**config.mk**
```make
export PLATFORM = asap7
export DESIGN_NAME = change_dispenser
export DESIGN_NICKNAME = d
export VERILOG_FILES = /design/src/rtl/change_dispenser.sv
export SDC_FILE = /design/constraint.sdc
export NUM_CORES = 1
export LEC_CHECK = 0
export ABC_CLOCK_PERIOD_IN_PS = 470
export BUFFER_PORTS_ARGS = -buffer_cell BUFx2_ASAP7_75t_R
export CORE_UTILIZATION = 60
export CORNER = TC
export DETAILED_ROUTE_END_ITERATION = 10
export PLACE_DENSITY_LB_ADDON = 0.08
export SYNTH_ARGS = -nofsm -noshare
export SYNTH_HDL_FRONTEND = slang
export SYNTH_SLANG_ARGS = --single-unit
export TNS_END_PERCENT = 30
```
**constraint.sdc**
```tcl
# times in ps, capacitances in fF
create_clock -name clk -period 470 [get_ports clk]
set_clock_uncertainty 5 [all_clocks]
set_input_delay 47 -clock clk [delete_from_list [all_inputs] [get_ports clk]]
set_output_delay 47 -clock clk [all_outputs]
set_load 1 [all_outputs]
```
**src/rtl/change_dispenser.sv**
```systemverilog
// Change dispenser: pays credit minus PRICE as 25/10/5 coins through per-coin
// req/ack hopper handshakes, with a sticky fault on unpayable change or hopper timeout.
module change_dispenser #(
    parameter int unsigned PRICE   = 50,
    parameter int unsigned AMT_W   = 7,
    parameter int unsigned TIMEOUT = 255
) (
    input  logic             clk,
    input  logic             reset,
    input  logic             start,
    input  logic [AMT_W-1:0] credit,
    input  logic             clear_fault,
    input  logic             empty_25,
    input  logic             empty_10,
    input  logic             empty_5,
    input  logic             eject_ack,
    output logic             eject_25,
    output logic             eject_10,
    output logic             eject_5,
    output logic [AMT_W-1:0] owed,
    output logic             busy,
    output logic             done,
    output logic             fault
);

    localparam int unsigned CNT_W = (TIMEOUT > 1) ? $clog2(TIMEOUT) : 1;

    typedef enum logic [2:0] {
        IDLE,
        SELECT,
        EJECT,
        GAP,
        DONE,
        FAULT
    } state_t;

    typedef enum logic [1:0] {
        COIN_25,
        COIN_10,
        COIN_5
    } coin_t;

    state_t           state;
    state_t           state_nx;
    coin_t            coin;
    coin_t            coin_nx;
    logic [AMT_W-1:0] owed_nx;
    logic [CNT_W-1:0] tcnt;
    logic [CNT_W-1:0] tcnt_nx;
    logic [AMT_W-1:0] coin_val_c;

    // Face value of the latched denomination
    always_comb begin
        coin_val_c = AMT_W'(5);
        case (coin)
            COIN_25: coin_val_c = AMT_W'(25);
            COIN_10: coin_val_c = AMT_W'(10);
            default: coin_val_c = AMT_W'(5);
        endcase
    end

    // Next-state, denomination selection, owed and timeout bookkeeping
    always_comb begin
        state_nx = state;
        coin_nx  = coin;
        owed_nx  = owed;
        tcnt_nx  = tcnt;
        case (state)
            IDLE: begin
                if (start) begin
                    owed_nx  = (credit >= AMT_W'(PRICE)) ? credit - AMT_W'(PRICE) : '0;
                    state_nx = SELECT;
                end
            end
            SELECT: begin
                tcnt_nx = '0;
                if (owed == '0) begin
                    state_nx = DONE;
                end else if (owed >= AMT_W'(25) && !empty_25) begin
                    coin_nx  = COIN_25;
                    state_nx = EJECT;
                end else if (owed >= AMT_W'(10) && !empty_10) begin
                    coin_nx  = COIN_10;
                    state_nx = EJECT;
                end else if (owed >= AMT_W'(5) && !empty_5) begin
                    coin_nx  = COIN_5;
                    state_nx = EJECT;
                end else begin
                    state_nx = FAULT;
                end
            end
            EJECT: begin
                if (eject_ack) begin
                    owed_nx  = owed - coin_val_c;
                    state_nx = GAP;
                end else if (tcnt == CNT_W'(TIMEOUT - 1)) begin
                    state_nx = FAULT;
                end else begin
                    tcnt_nx = tcnt + CNT_W'(1);
                end
            end
            GAP:  state_nx = SELECT;
            DONE: state_nx = IDLE;
            FAULT: begin
                if (clear_fault) begin
                    owed_nx  = '0;
                    state_nx = IDLE;
                end
            end
            default: state_nx = IDLE;
        endcase
    end

    // State register; outputs are decoded from the next state so they are flopped
    always_ff @(posedge clk or posedge reset) begin
        if (reset) begin
            state    <= IDLE;
            coin     <= COIN_25;
            owed     <= '0;
            tcnt     <= '0;
            eject_25 <= 1'b0;
            eject_10 <= 1'b0;
            eject_5  <= 1'b0;
            busy     <= 1'b0;
            done     <= 1'b0;
            fault    <= 1'b0;
        end else begin
            state    <= state_nx;
            coin     <= coin_nx;
            owed     <= owed_nx;
            tcnt     <= tcnt_nx;
            eject_25 <= (state_nx == EJECT) && (coin_nx == COIN_25);
            eject_10 <= (state_nx == EJECT) && (coin_nx == COIN_10);
            eject_5  <= (state_nx == EJECT) && (coin_nx == COIN_5);
            busy     <= (state_nx == SELECT) || (state_nx == EJECT) ||
                        (state_nx == GAP) || (state_nx == DONE);
            done     <= (state_nx == DONE);
            fault    <= (state_nx == FAULT);
        end
    end

endmodule

```
# Word level (Yosys, flattened, before mapping)
# Index checks and enable logic that the tools add are counted.
[word_totals]
reg_bits = 26
input_bits = 15
[op_classes]
add_sub_neg = 3
reduce_logical = 20
n_lt_le_gt_ge = 4
muxes = 23
n_eq_ne = 18
[op_table]
columns = ["op", "count"]
rows = [
  ["7-bit 2-to-1 mux", 4],
  ["3-bit 2-to-1 mux", 8],
  ["7-bit case mux with 3 select lines", 1],
  ["8-bit 2-to-1 mux", 2],
  ["8-bit case mux with 2 select lines", 1],
  ["3-bit case mux with 5 select lines", 1],
  ["3-bit by 2-bit equality test with 1-bit output (second input constant)", 4],
  ["2-bit 2-to-1 mux", 5],
  ["2-bit != test (second input constant)", 5],
  ["5-bit case mux with 2 select lines", 1],
  ["3-bit equality test (second input constant)", 3],
  ["8-bit by 1-bit adder with 8-bit output (second input constant)", 1],
  ["8-bit equality test (second input constant)", 1],
  ["7-bit by 3-bit >= comparator with 1-bit output (second input constant)", 1],
  ["7-bit by 4-bit >= comparator with 1-bit output (second input constant)", 1],
  ["7-bit by 5-bit >= comparator with 1-bit output (second input constant)", 1],
  ["7-bit by 6-bit >= comparator with 1-bit output (second input constant)", 1],
  ["7-bit zero test", 1],
  ["7-bit by 6-bit subtractor with 7-bit output (second input constant)", 1],
  ["7-bit subtractor", 1],
  ["3-bit by 1-bit equality test with 1-bit output (second input constant)", 2],
  ["1-bit logical AND", 6],
  ["2-bit by 1-bit equality test with 1-bit output (second input constant)", 2],
  ["2-bit zero test", 2],
  ["other kinds (8)", 12],
]

# Logic depth before layout (Yosys ltp)
# Gate-level depths: netlist of run 1.
[depth]
word_depth = 11
depth_mapped = 8
mapped_depth_nobuf = 8

# Worst setup path after synthesis of run 1
# Ideal clock, no wire load.
[synth_path]
path_kind = "reg2reg"
startpoint = "reg tcnt[6]"
endpoint = "reg busy"
stages_incl_launch_ff = 7
arrival_ps = 284.6
n_path_buf = 0
synth_period_minus_slack_ps = 308.1
setup_time_ps = 18.6
setup_slack_ps = 161.9
cell_sequence = "DFFASRHQNx1 OR4x1 OR5x1 OA211x2 NOR3x2 AND3x4 OR2x6"
[synth_via]
elab_chain_len = 8
[synth_rtl]
columns = ["item", "line_no", "text"]
rows = [
  ["start, declared", "48", "logic [CNT_W-1:0] tcnt;"],
  ["start signal, assigned", "131", "tcnt <= tcnt_nx;"],
  ["8-bit equality test *", "96", "end else if (tcnt == CNT_W'(TIMEOUT - 1)) begin"],
  ["3-bit 2-to-1 mux *", "96", ""],
  ["3-bit 2-to-1 mux *", "93", "if (eject_ack) begin"],
  ["3-bit case mux with 5 select lines *", "68", "case (state)"],
  ["3-bit by 1-bit equality test with 1-bit output or 3-bit by 2-bit equality test with 1-bit output (tied branches)", "135", "busy <= (state_nx == SELECT) || (state_nx == EJECT) ||"],
  ["1-bit logical OR (2 in series)", "135", ""],
  ["1-bit logical OR *", "136", "(state_nx == GAP) || (state_nx == DONE);"],
  ["end signal, assigned", "135", ""],
  ["end, declared", "21", "output logic busy,"],
]
# Mark *: on every way between the ends. The rest lies on a longest branch, timed or not.
# A chain may end at the register's enable or synchronous reset.

# Worst setup path after layout of run 1
[layout_path]
startpoint = "reg state[2]"
endpoint = "reg tcnt[4]"
[layout_via]
elab_chain_len = 3
[layout_rtl]
columns = ["item", "line_no", "text"]
rows = [
  ["start, declared", "43", "state_t state;"],
  ["start signal, assigned", "128", "state <= state_nx;"],
  ["3-bit by 2-bit equality test with 1-bit output or 3-bit by 1-bit equality test with 1-bit output (tied branches)", "68", ""],
  ["2-bit != test (no line) or 2-bit nonzero test (tied branches)", "--", ""],
  ["3-bit AND reduction (no line)", "--", ""],
]
# Parallel ways exist; a longest one is shown, timed or not.

==> flow_summary.yaml, run 1 <==
clock_tree:
  cts_resized: 0
  clk_pin_slew_ps: 42
  root_buffer: "BUFx2"
  numCtsBuffers: 3
  cts_tree: "built"
  insertion_delay_ps: 51
  cts_hold_buffers: 0
  cts_setup_buffers: 0
  clock_path_buffers: 2
  cts_htree_levels: 1
  clkSinkCount: 26
sta:
  final.period_utilization_pct: 75.6
  min_period_ps: 355
  holdWs_ps: 24.9
  timing.final.ws_setup_ps: 115
  finalHoldViolations: 0
  tightest_slew_ps: 209
  setup_viol: 0
  max_slew_margin_pct: 34.8
  fmax_mhz: 2810
  fin_tns_setup_ps: 0
  rsz0062_at_grt: "false"
  final_max_slew_viol_count: 0
yosys:
  synthArstFlopShare_pct: 100
  synthFlopType: "DFFASRHQNx1"
  synth_seq_area_share_pct: 35.7
  syn_inst: 209
  synth_area_um2: 27.6
  yosysUniqueCellTypes: 39
  yosysWarnings: 1
  postSynthAreaPerCell_um2: 0.132
  ys_ff_latch: 26
layout:
  final_common_cell: "BUFx2"
  nets: 273
  fin_cells: 304
  layout-drive-gt1-share_pct: 32.0
  final_util_pct: 72.5
  antenna_cells: 0
  syn2layout_area_growth_pct: 14.8
  layout_common_cells: "BUFx2 (30), INVx1 (27), DFFASRHQNx1 (26), TIEHIx1 (26), OR3x1 (14)"
place:
  hpwl_um: 388
  dpl_worst_slack_ps: 120
  place_inst: 300
  gp_congestion: 0.541
  io_buffer_count: 27
setup_path:
  crit_arrival_ps: 390
  critPathKind: "flip-flop to flip-flop"
  required_ps: 505
  critPathMaxFanout: 13
  critPathLaunchType: "flip-flop"
  crit_path_end_kind: "flip-flop"
  r2r_slack_ps: 115
global_routing:
  grt_pass1_wl_um: 832
  grt_max_degree: 27
  grt.total_usage_pct: 8.28
  grt_pass1_vias: 1871
  overflow: 0
floorplanning:
  start_util_pct: 63.1
  fp.dieH_um: 8.78
  dieArea_um2: 77.2
  core_area_um2: 43.7
  dieWidth_um: 8.78
  core.rowCount: 24
  ios: 28
drt:
  vias: 2086
  ant_nets: 0
  wl_um: 499
  remaining_drc_errors: 0
  drtPass1Iterations: 4
  viasPerCell: 6.86
  drt_iter0_markers: 34
  wl_per_cell_um: 1.64
power_and_ir_drop:
  pwr_density_cell_mw_per_mm2: 13600
  peakVddDrop_v: 0.00305
  p_leak_nw: 20.4
outcome:
  status: "finished clean"
run:
  maxCapViolations: 0
min_path:
  hp-class: "primary input to flip-flop"
==> final timing paths <==
| kind | startpoint | endpoint | depth (start not counted) |
|---|---|---|---|
| min in group asynchronous | reset | busy | 2 |
| worst min-delay path | credit[0] | owed[0] | 3 |
| worst max register to register | state[2] | tcnt[4] | 6 |
| max in group asynchronous | reset | tcnt[2] | 2 |
| worst max-delay path | state[2] | tcnt[4] | 6 |
| worst min register to register | tcnt[7] | tcnt[7] | 2 |
==> power breakdown <==
group | switching, mW | internal [mW] | total, mW
registers | 0.0412 | 0.0858 | 0.127
logic | 0.131 | 0.140 | 0.272
clock network | 0.0191 | 0.0138 | 0.0328
total | 0.192 | 0.240 | 0.431
==> flip-flops by register name, summed over array words and instances (netlist names) <==
signal / flops
fault: 1
coin: 2
done: 1
state: 3
eject_5: 1
owed: 7
eject_25: 1
busy: 1
eject_10: 1
tcnt: 8
==> layer usage <==
layer	wire (um)	GRT usage [%]	share of wire [%]
M4	45	2.36	9.0
M5	20	2.64	4.0
M7	0	0	0
M6	0	0	0
M3	249	16.1	50
M2	183	19.3	37
==> stage by stage <==
stage	power (mW)	area, um^2
3_5_place_dp	0.398	31.3
6_report	0.431	31.7
3_3_place_gp	0.396	31.3
5_1_grt	0.448	31.7
4_1_cts	0.431	31.7
2_1_floorplan	0.369	28.7
==> area by class of cell <==
| cell class | instances | area (um^2) |
|---|---|---|
| repair buffers | 27 | 1.97 |
| flip-flops and latches | 26 | 9.86 |
| well taps | 48 | 1.40 |
| clock buffers | 4 | 0.394 |
| tie cells | 26 | 1.14 |
| multi-input cells | 142 | 15.5 |
| inverters | 31 | 1.44 |
| fillers | 251 | 12.0 |
==> cells by family (layout without fill, tap and decap cells) <==
logic type               count (synthesis)  in the layout  synth area share, %
AO/OA/AOI/OAI                           51             51                 21.2
XOR/XNOR                                10             10                 5.81
other                                    1             26                0.158
adder cells (fa/ha/maj)                  1              1                0.739
AND/OR/NAND/NOR                         80             80                 28.4
flip-flops                              26             26                 35.7
buffers and inverters                   40             62                 8.03
==> cell usage after synthesis, types with 3 or more instances <==
cell type,count,share of area [%]
INVx1,27,4.3
DFFASRHQNx1,26,36
OR3x1,14,4.4
AO21x1,13,4.1
AND2x2,12,3.8
AND3x1,12,3.8
NAND2x1,12,3.8
OA21x2,11,4.1
XNOR2x2,7,4.1
NOR2x1,6,1.9
OAI21x1,6,2.5
OR4x1,6,2.2
BUFx2,5,1.3
AND4x1,4,1.5
OA211x2,4,1.7
OR5x1,4,1.7
AND5x1,3,1.3
AO221x1,3,1.6
AO32x1,3,1.3
AOI21x1,3,1.3
INVx2,3,0.63
XOR2x2,3,1.7
==> worst max-delay path, cell delays in order, from the launching register on <==
cell and delay, ps:
DFFASRHQNx1 85, INVx1 24, OR3x1 69, OA21x2 43
OR5x1 60, XOR2x2 39, AND2x2 19
Power figures use the tool's default switching activity.
==> run 2, diff against run 1 <==
Settings changed: ABC_CLOCK_PERIOD_IN_PS 470 to 280, CORE_UTILIZATION 60 to 53.
Clock period 470 ps to 280 ps, I/O delays scaled along.
==> run 2 against run 1 <==
Effect of this change: count of clock-buffer cells in the layout down 1; final cell count up 18%; fmax up 22%; sequential share of layout area down 4.2 points; the flow now finishes with violations (negative setup slack); non-clock buffer count up 51; first-iteration DRC count down 18%; critical path depth unchanged; clock power up 44%; design area up 16%; worst hold slack worse by 21 ps; die area up 10%; sequential cell count unchanged; critical path type unchanged.
==> flow_summary.yaml, run 2 (synthesis gave the netlist of run 1 again) <==
setup_path:
  r2r_end: "busy"
  critPathLaunchType: "flip-flop"
  reg2reg_from: "owed[3]"
  critPathMaxFanout: 4
  critPathKind: "flip-flop to flip-flop"
  required_ps: 328
  r2r_slack_ps: -11
  reg2reg_depth: 6
  crit_arrival_ps: 339
  crit_path_end_kind: "flip-flop"
clock_tree:
  insertion_delay_ps: 52
  root_buffer: "BUFx2"
  cts_tree: "built"
  cts_htree_levels: 1
  clk_pin_slew_ps: 46
  clkSinkCount: 26
  cts_hold_buffers: 0
  numCtsBuffers: 3
  clock_path_buffers: 2
layout:
  final_common_cell: "BUFx3"
  antenna_cells: 0
  largest_reg_flops: 8
  syn2layout_area_growth_pct: 32.7
  fill_cells: 285
  top_register: "tcnt"
  top_regs: "tcnt (8), owed (7), state (3)"
  nets: 324
  layout_common_cells: "BUFx3 (45), BUFx2 (30), INVx1 (27)"
  layout-drive-gt1-share_pct: 44.0
power_and_ir_drop:
  clkPwrFrac_pct: 5.4
  power_switching_mw: 0.359
  p_leak_nw: 28.3
  p_int_mw: 0.520
  power_frac_seq_pct: 19.9
  p_comb_share_pct: 74.7
  pwr_density_cell_mw_per_mm2: 24000
  power_mw: 0.879
  netSwitchingFraction_pct: 40.9
  peakVddDrop_v: 0.00531
drt:
  drt_iter0_markers: 28
  wl_m4_um: 43
  vias: 2210
  wl_per_cell_um: 1.56
  ant_nets: 0
  wl_um: 560
  m3_length_um: 292
  viasPerCell: 6.16
  remaining_drc_errors: 0
  wl_m2_um: 200
  drtPass1Iterations: 4
floorplanning:
  core_area_um2: 50.4
  core.rowCount: 26
  dieWidth_um: 9.22
  fp.dieH_um: 9.22
  start_util_pct: 54.8
  ios: 28
  dieArea_um2: 85.0
sta:
  tightest_slew_ps: 224
  final_max_slew_viol_count: 0
  timing.final.ws_setup_ps: -11.1
  setup_viol: 10
  max_slew_margin_pct: 30.1
  fmax_mhz: 3440
  min_period_ps: 291
  final.period_utilization_pct: 104
  rsz0062_at_grt: "true"
  finalHoldViolations: 0
place:
  io_buffer_count: 27
  hpwl_um: 462
  gp_congestion: 0.554
  dpl_worst_slack_ps: -6.42
global_routing:
  overflow: 0
  grt_pass1_wl_um: 938
  grt_max_degree: 27
  grt.total_usage_pct: 8.49
  grt_pass1_vias: 2189
outcome:
  status: "finished with violations"
  violations: "negative setup slack"
min_path:
  hold_start: "credit[0]"
  hold_end: "owed[0]"
  hp-class: "primary input to flip-flop"
  hold-path-cell-count: 3
run:
  maxCapViolations: 0
==> run 2: cell count changes in the layout (fill, tap and decap cells not counted), sizes merged <==
cell  change
INV       +1
BUF      +50
==> run 2: cell type report <==
cell class | instances | area, um^2 | area share, %
clock buffers | 3 | 0.219 | 0.597
clock inverters | 1 | 0.0729 | 0.199
inverters | 31 | 1.44 | 3.94
multi-input cells | 142 | 15.6 | 42.6
flip-flops and latches | 26 | 9.86 | 26.9
well taps | 52 | 1.52 | 4.14
tie cells | 26 | 1.14 | 3.10
repair buffers | 78 | 6.78 | 18.5
==> run 2: timing repair <==
| item | 4_1_cts | 5_1_grt |
|---|---|---|
| setup buffers | 3 | 0 |
| setup endpoints to repair | 10 | 16 |
| gates resized for setup | 2 | 1 |
| pin swaps | 6 | 2 |
==> run 2: routing by layer <==
metal / vias up / GRT usage [%] / share of wire (%)
M1: 897 / - / -
M2: 1191 / 17.6 / 36
M3: 101 / 18.4 / 52
M4: 21 / 2.00 / 7.7
M5: 0 / 3.03 / 4.3
M6: 0 / 0 / 0
M7: - / 0 / 0
==> run 2: metrics by stage <==
| step | utilization (%) | std cells | area (um^2) | hold WS (ps) | setup TNS, ps |
|---|---|---|---|---|---|
| 2_1_floorplan | - | 234 | 28.7 | 41.5 | -80.1 |
| 5_1_grt | 72.7 | 359 | 36.7 | 1.77 | -158 |
| 6_report | 72.7 | 359 | 36.7 | 3.72 | -49.8 |
| 3_3_place_gp | 71.3 | 352 | 36.0 | 67.9 | -4.55 |
| 4_1_cts | 72.6 | 359 | 36.6 | 2.22 | -42.6 |
| 3_5_place_dp | 71.3 | 352 | 36.0 | 66.7 | -11.7 |
==> run 2: how the worst max path moves through the flow <==
stage | end | start | slack, ps
after floorplan | owed[3] | coin[0] | -19
after global placement | busy | owed[3] | -4
after detailed placement | busy | owed[3] | -6
after CTS | busy | tcnt[3] | -10
after global routing | busy | owed[3] | -19
final | busy | owed[3] | -11
==> run 2: power groups by stage <==
stage | logic, mW | registers [mW] | clock network [mW]
after floorplan | 0.440 | 0.180 | 0
after global placement | 0.634 | 0.179 | 0
after detailed placement | 0.637 | 0.181 | 0
after CTS | 0.654 | 0.175 | 0.0480
after global routing | 0.685 | 0.178 | 0.0501
final | 0.657 | 0.175 | 0.0473
==> run 2: worst max-delay path, cell delays in order, from the launching register on <==
cell	delay (ps)
DFFASRHQNx1	77
AND4x1	42
AO21x2	30
AND4x1	37
AOI221x1	33
AND3x4	42
OR2x6	25
==> run 3, diff against run 2 <==
Settings changed: CELL_PAD_IN_SITES_DETAIL_PLACEMENT set to 2, CELL_PAD_IN_SITES_GLOBAL_PLACEMENT set to 2, CORE_UTILIZATION 53 to 35.
==> run 3 against run 2 <==
Effect of this change: the flow still finishes with violations (negative setup slack); wire length increased by 30%; sequential cell count unchanged; setup slack worse by 8.1 ps; core utilization fell by 23 points; global-route usage is 1.2 points lower; first-iteration DRC count rose by 86%; count of clock-buffer cells in the layout is the same; non-clock buffer count is 12 higher; die area up 39%; critical path depth stayed put; via count is 8.4% higher; largest cell class unchanged; largest power group unchanged.
==> flow_summary.yaml, run 3 (synthesis gave the netlist of run 1 again) <==
sta:
  min_period_ps: 299
  finalHoldViolations: 0
  fmax_mhz: 3340
  setup_viol: 14
  fin_tns_setup_ps: -155
  max_slew_margin_pct: 74.2
  timing.final.ws_setup_ps: -19.2
  rsz0062_at_grt: "true"
  holdWs_ps: 8.99
  tightest_slew_ps: 82.6
  final_max_slew_viol_count: 0
  final.period_utilization_pct: 107
setup_path:
  required_ps: 316
  crit_path_end_kind: "flip-flop"
  crit_arrival_ps: 335
  critPathMaxFanout: 3
  critPathKind: "flip-flop to flip-flop"
  critPathLaunchType: "flip-flop"
run:
  maxCapViolations: 0
floorplanning:
  fp.dieH_um: 10.9
  core_area_um2: 76.5
  start_util_pct: 36.1
  dieWidth_um: 10.9
  core.rowCount: 32
  ios: 28
  dieArea_um2: 118
drt:
  wl_per_cell_um: 1.90
  wl_um: 729
  remaining_drc_errors: 0
  drt_iter0_markers: 52
  wl_m2_um: 287
  m3_length_um: 395
  drtPass1Iterations: 4
  wl_m4_um: 31
  vias: 2395
  ant_nets: 0
  viasPerCell: 6.25
layout:
  final_util_pct: 49.6
  fin_cells: 383
  final_common_cell: "BUFx3"
  layout-drive-gt1-share_pct: 47.0
  layout_common_cells: "BUFx3 (57), BUFx2 (32), INVx1 (26), DFFASRHQNx1 (26), TIEHIx1 (26)"
  antenna_cells: 0
  fill_cells: 574
  syn2layout_area_growth_pct: 37.4
  final_area_um2: 37.9
  nets: 336
  top_register: "tcnt"
  top_regs: "tcnt (8), owed (7), state (3)"
  largest_reg_flops: 8
clock_tree:
  clock_path_buffers: 2
  numCtsBuffers: 3
  cts_htree_levels: 1
  clkSinkCount: 26
  insertion_delay_ps: 54
  clk_pin_slew_ps: 50
  root_buffer: "BUFx2"
  cts_tree: "built"
global_routing:
  overflow: 0
  grt_max_degree: 27
  grt_pass1_vias: 2361
  grt_pass1_wl_um: 1130
  grt.total_usage_pct: 7.25
power_and_ir_drop:
  peakVddDrop_v: 0.00440
  p_leak_nw: 29.8
  pwr_density_cell_mw_per_mm2: 23600
  power_mw: 0.897
place:
  io_buffer_count: 27
  placed_area_um2: 35.9
  dpl_worst_slack_ps: -15.2
  place_inst: 363
  gp_congestion: 0.558
  hpwl_um: 554
outcome:
  violations: "negative setup slack"
  status: "finished with violations"
min_path:
  hp-class: "primary input to async pin"
## run 3: layout make-up
type | count | area (um^2) | area share (%)
Multi-Input combinational cell | 142 | 15.6 | 41.2
Inverter | 31 | 1.46 | 3.84
Sequential cell | 26 | 9.86 | 26.0
Timing Repair Buffer | 90 | 7.68 | 20.3
Tie cell | 26 | 1.14 | 3.00
Clock inverter | 1 | 0.0729 | 0.192
Clock buffer | 3 | 0.219 | 0.576
Tap cell | 64 | 1.87 | 4.92
## run 3: repair_timing
item,CTS,global route
gates resized for setup,4,5
endpoints found under the hold margin,27,0
hold buffers,2,0
pin swaps,17,5
setup buffers,8,6
setup endpoints to repair,13,21
## run 3: path summary, 6_finish.rpt
kind	from	to	slack, ps	cells after the start
max	tcnt[6]	busy	-19	6
min	reset	state[1]	9	4
max reg2reg	tcnt[6]	busy	-19	6
min reg2reg	tcnt[0]	tcnt[0]	79	2
max in group asynchronous	reset	owed[5]	230	4
min in group clk	eject_ack	tcnt[0]	12	4
## run 3: power by group
part / total, mW / internal (mW) / switching [mW]
Sequential: 0.177 / 0.144 / 0.0331
Clock: 0.0492 / 0.0128 / 0.0364
Combinational: 0.671 / 0.368 / 0.303
## run 3: routing by layer
metal	vias up	global-route usage [%]	share of wire (%)
M7	-	0	0
M6	0	0	0
M5	0	1.22	1.9
M4	20	1.50	4.3
M3	77	16.1	54
M2	1377	15.9	39
M1	921	-	-
## run 3: critical path: stages (launching register included)
cell	delay (ps)
DFFASRHQNx1	71
OR4x1	45
OR5x1	50
OA211x2	41
NOR3x2	22
AND3x4	31
OR2x6	20
